File: src/rtl/mdr_mem_responder.sv
// mdr_mem_responder
//   Memory-side responder for the MAR/MDR operand interface. It holds the MAR
//   and MDR registers and a word-addressed RAM. It services multi-cycle
//   read/write requests and reports completion with a one-cycle R pulse.
//
//   Optional feature macro: MEM_BOUNDS_CHECK_EN
//     defined   : accesses with nonzero MAR[DATA_W-1:ADDR_W] still run the full
//                 latency, leave RAM and MDR untouched, and pulse ACV with R.
//     undefined : upper MAR bits are ignored (address wraps modulo DEPTH);
//                 ACV stays 0.
//
// Ports
//   CLK      in   rising-edge clock
//   RESET    in   asynchronous active-high reset
//   BUS_IN   in   datapath bus, source for MAR/MDR loads
//   LDMAR    in   load MAR from BUS_IN (accepted in IDLE only)
//   LDMDR    in   MIO_EN=0: load MDR from BUS_IN; MIO_EN=1: start memory access
//   MIO_EN   in   1 = memory access request, 0 = bus load of MDR
//   R_W      in   access type: 0 = read, 1 = write
//   GATEMDR  in   1: MDR_OUT = MDR, 0: MDR_OUT = 0
//   MDR_OUT  out  gated MDR value
//   MAR_OUT  out  current MAR
//   R        out  one-cycle pulse: access complete
//   BUSY     out  high while an access is in flight
//   ACV      out  one-cycle pulse: access violation
module mdr_mem_responder #(
  parameter int DATA_W      = 16,
  parameter int ADDR_W      = 8,
  parameter int MEM_LATENCY = 2
) (
  input  logic              CLK,
  input  logic              RESET,
  input  logic [DATA_W-1:0] BUS_IN,
  input  logic              LDMAR,
  input  logic              LDMDR,
  input  logic              MIO_EN,
  input  logic              R_W,
  input  logic              GATEMDR,
  output logic [DATA_W-1:0] MDR_OUT,
  output logic [DATA_W-1:0] MAR_OUT,
  output logic              R,
  output logic              BUSY,
  output logic              ACV
);

  localparam int DEPTH = 1 << ADDR_W;
  localparam int CNT_W = (MEM_LATENCY > 1) ? $clog2(MEM_LATENCY) : 1;

  typedef enum logic [1:0] {
    ST_IDLE,
    ST_BUSY,
    ST_DONE
  } state_t;

  state_t             state;
  logic [DATA_W-1:0]  mar;
  logic [DATA_W-1:0]  mdr;
  logic [CNT_W-1:0]   cnt;
  logic [ADDR_W-1:0]  addr_p0;
  logic               rw_p0;
  logic               oob_p0;
  logic               oob_req;
  logic               ram_we;
  logic [DATA_W-1:0]  ram [DEPTH];

`ifdef MEM_BOUNDS_CHECK_EN
  assign oob_req = |mar[DATA_W-1:ADDR_W];
`else
  assign oob_req = 1'b0;
`endif

  assign MDR_OUT = GATEMDR ? mdr : '0;
  assign MAR_OUT = mar;

  // RAM is never cleared; the write is gated by RESET so that a reset
  // arriving during DONE aborts the store.
  assign ram_we = (state == ST_DONE) && rw_p0 && !oob_p0 && !RESET;

  always_ff @(posedge CLK) begin
    if (ram_we) ram[addr_p0] <= mdr;
  end

  always_ff @(posedge CLK or posedge RESET) begin
    if (RESET) begin
      state   <= ST_IDLE;
      mar     <= '0;
      mdr     <= '0;
      cnt     <= '0;
      addr_p0 <= '0;
      rw_p0   <= 1'b0;
      oob_p0  <= 1'b0;
      R       <= 1'b0;
      BUSY    <= 1'b0;
      ACV     <= 1'b0;
    end else begin
      case (state)
        ST_IDLE: begin
          R   <= 1'b0;
          ACV <= 1'b0;
          if (LDMAR) mar <= BUS_IN;
          if (LDMDR) begin
            if (!MIO_EN) begin
              mdr <= BUS_IN;
            end else begin
              // Address is captured from the current (old) MAR even when
              // LDMAR updates MAR on this same edge.
              addr_p0 <= mar[ADDR_W-1:0];
              rw_p0   <= R_W;
              oob_p0  <= oob_req;
              cnt     <= CNT_W'(MEM_LATENCY - 1);
              state   <= ST_BUSY;
              BUSY    <= 1'b1;
            end
          end
        end
        // ---- access in flight ----
        ST_BUSY: begin
          if (cnt == '0) begin
            state <= ST_DONE;
            BUSY  <= 1'b0;
            R     <= 1'b1;
            ACV   <= oob_p0;
          end else begin
            cnt <= cnt - 1'b1;
          end
        end
        // ---- completion: read data lands in MDR, RAM write happens above ----
        ST_DONE: begin
          R     <= 1'b0;
          ACV   <= 1'b0;
          if (!rw_p0 && !oob_p0) mdr <= ram[addr_p0];
          state <= ST_IDLE;
        end
        default: begin
          state <= ST_IDLE;
          R     <= 1'b0;
          BUSY  <= 1'b0;
          ACV   <= 1'b0;
        end
      endcase
    end
  end

endmodule

File: config.mk
export PLATFORM = ihp-sg13g2
export DESIGN_NAME = mdr_mem_responder
export DESIGN_NICKNAME = d
export VERILOG_FILES = /design/src/rtl/mdr_mem_responder.sv
export SDC_FILE = /design/constraint.sdc
export NUM_CORES = 2
export LEC_CHECK = 0
export CORE_ASPECT_RATIO = 0.9
export CORE_MARGIN = 22
export CORE_UTILIZATION = 35
export CTS_CLUSTER_SIZE = 8
export DETAILED_ROUTE_END_ITERATION = 12
export DONT_BUFFER_PORTS = 1
export SLEW_MARGIN = 20
export SYNTH_ARGS = -nofsm -noshare
export SYNTH_HDL_FRONTEND = slang
export SYNTH_SLANG_ARGS = --single-unit
export TNS_END_PERCENT = 100
File: constraint.sdc
create_clock -name CLK -period 1.7 [get_ports CLK]
set_input_delay 0 -clock CLK [delete_from_list [all_inputs] [get_ports CLK]]
set_output_delay 0 -clock CLK [all_outputs]
set_load 0.005 [all_outputs]
==> results_dict.tcl <==
set metrics [dict create \
    syn2layout_area_growth_pct 26.00 \
    required_ns 2.15 \
    max_slew_margin 0.7299 \
    fin_crit_ns 2.318 \
    drt-initial-drc-count 7399 \
    place_area_sq_um 412300 \
    core_sq_um 1028000 \
    syn_avg_cell_area_sq_um 29.36 \
    path_buf_inv 5 \
    cts-root-buf "buf_16" \
    cts_tree "done" \
    ys_top_cells_by_area "dfrbpq_1 56%, mux2_1 22%, mux4_1 11%" \
    p_per_area_nw_per_um2 696.3 \
    synth_ff_type "dfrbpq_1" \
    synth_top_area_cell "dfrbpq_1" \
    fin_ws_ns -0.6175 \
    post-synth-top-count-cell "mux2_1" \
    vdd_drop_max_uv 36660 \
    holdCritPathClass "in -> out" \
    max_freq_mhz 431.5 \
    drive_above_1_share 0.1745 \
    vias 119800 \
    cp_cell_sequence "buf_16 > buf_8 > buf_16 > buf_4 > buf_4 > mux4_1 > a221oi_1 > o21ai_1 > a221oi_1 > and4_2 > a22oi_1" \
    grt_pass1_wl_microns 1222000 \
    synth_commonest_cells "4305 x mux2_1, 4142 x dfrbpq_1, 1083 x mux4_1" \
    die_h_microns 1008 \
    design_area_sq_um 455000 \
    finalMaxSlewViolations 0 \
    yosys_warnings 1 \
    postRouteWirelength_microns 898600 \
    cts_buffers 716 \
    gp_routability_congestion 0.5994 \
    cp.arrival_ns 2.77 \
    outcome "finished, violations left" \
    antenna_found_initial 24 \
    grt_max_degree 17 \
    post_drt_wl_per_cell_microns 46.59 \
    ys_ff_latch 4142 \
    tap-cell-count 0 \
    dieWidth_microns 1115 \
    violations "fanout limit, setup timing" \
    crit_family "compound AO/OA/AOI/OAI gates" \
    port_buffers 0 \
    p_leak_nw 39700 \
    grt_util_all_layers 0.09993 \
    grt_pass1_vias 129200 \
    seq_area_frac_synth 0.5619 \
    pre_cts_ws_ns -1.186 \
    io_pins 58 \
    cts.sinks 4142 \
    crit_type "reg -> reg" \
    drv_fanout 7 \
    finalCritPeriodShare 1.363 \
    h-tree-depth 7 \
    insertion_delay_ns 0.60 \
    cap_violations 0 \
    clock_skew_ns 0.04582 \
    grt_overflow 0 \
    grt_setup_unrepaired "true" \
    firstDrtPassIters 6 \
    start_util 0.3514 \
    dpl.hpwl_microns 701100 \
    final-setup-viol-count 4018 \
    setup_tns_ns -507.79 \
    startpoint_type "register" \
    clockBufferDepth 5 \
    synth_cells 12300 \
    hold_slack_ns 0.07970 \
    fp.dieArea_sq_um 1123000 \
    clkTransAtPathRegs_ns 0.03 \
    final-hold-violation-count 0 \
    final_nets 19260 \
    drc 0 \
    tightest_slew_ns 0.6773 \
    end_kind "register" \
    placementRows 254 \
    viasPerCell 6.210 \
    crit_fanout 7 \
    worst_path_largest_cell_delay_ns 0.36 \
    antenna_left 0 \
    synth.distinct_cells 38 \
    synth_top_area_share 0.5619 \
    synth_area_sq_um 361100 \
    critPathSlowestCell "a221oi_1" \
]
## sequential cells by signal, summed over array words and instances (netlist names)
signal	count
rw_p0	1
addr_p0	8
mdr	16
BUSY	1
R	1
cnt	1
ram	4096
state	2
MAR_OUT	16
## layout by cell type (no fill, tap or decap), drive strengths merged, types with 7 or more instances in the layout
master | netlist | routed
a21o | 15 | 15
and3 | 7 | 7
buf | 1491 | 4276
nor2b | 18 | 18
nor3 | 60 | 60
tiehi | 1 | 4096
dfrbpq | 4142 | 4142
nand4 | 40 | 40
nand2 | 340 | 340
dlygate4sd3 | 0 | 62
a221oi | 43 | 43
a21oi | 56 | 56
and2 | 78 | 78
o21ai | 84 | 84
nand3 | 89 | 89
antennanp | 0 | 47
mux2 | 4305 | 4305
nand2b | 27 | 27
a22oi | 171 | 171
inv | 13 | 14
nor4 | 32 | 32
or4 | 9 | 9
nor2 | 162 | 162
and4 | 15 | 15
mux4 | 1083 | 1083
or2 | 12 | 12
## where the power goes
group          internal, mW  total, mW  switching (mW)
Clock                  62.0       93.5            31.5
Sequential              135        136            1.15
Combinational          47.8       87.3            39.4
## worst reg2reg max path: cells and delay by family, from the launching register on
kind,cells,stage delay (ns)
AOI/OAI and AO/OA,4,0.88
buffers and inverters,5,0.53
and+or+nand+nor,1,0.28
muxes,1,0.25
DFF,1,0.23
## cells by family after synthesis
family | Yosys count | synth area share
buffers and inverters | 1504 | 0.07325
other | 2 | 0.00004020
and+or+nand+nor | 893 | 0.02332
AOI/OAI and AO/OA | 369 | 0.01091
DFF | 4142 | 0.5619
muxes | 5388 | 0.3306
## metal layers
| metal | wire, microns | track usage |
|---|---|---|
| Metal5 | 10500 | 0.003331 |
| Metal4 | 37200 | 0.007824 |
| Metal3 | 439000 | 0.1804 |
| Metal2 | 412000 | 0.2104 |
## final cells by class
| class | count | area, sq um |
|---|---|---|
| Timing Repair Buffer | 3613 | 56730 |
| Sequential cell | 4142 | 202900 |
| Tie cell | 4097 | 29730 |
| Clock inverter | 1 | 5.443 |
| Fill cell | 56090 | 572700 |
| Antenna cell | 47 | 255.8 |
| Clock buffer | 725 | 32860 |
| Multi-Input combinational cell | 6650 | 132400 |
| Inverter | 13 | 96.16 |
## path summary, 6_finish.rpt
check / start / to / slack [ns] / depth (start not counted)
setup / recovery: addr_p0[1] / mdr[15] / -0.62 / 11
hold / removal: GATEMDR / MDR_OUT[6] / 0.08 / 1
setup reg to reg: addr_p0[1] / mdr[15] / -0.62 / 11
hold reg to reg: cnt / state[1] / 0.28 / 1
max in group asynchronous: RESET / mdr[7] / 0.43 / 5
min in group asynchronous: RESET / addr_p0[3] / 0.56 / 4
## through the flow
stage / std cells / utilization / total power [mW]
after global placement: 18240 / 0.4011 / 216.7
final: 19290 / 0.4428 / 316.8
after global routing: 19280 / 0.4427 / 323.6
after detailed placement: 18240 / 0.4011 / 216.9
after CTS: 19110 / 0.4385 / 313.2
after floorplan: 16390 / - / 188.6
## timing repair
action | CTS | global route
setup buffers | 91 | 139
hold endpoints to repair | 1225 | 7
gates resized for setup | 435 | 330
setup endpoints to repair | 4129 | 4129
pin swaps | 97 | 102
hold buffers | 55 | 7
Note: power is estimated with default switching activity, not from simulation.
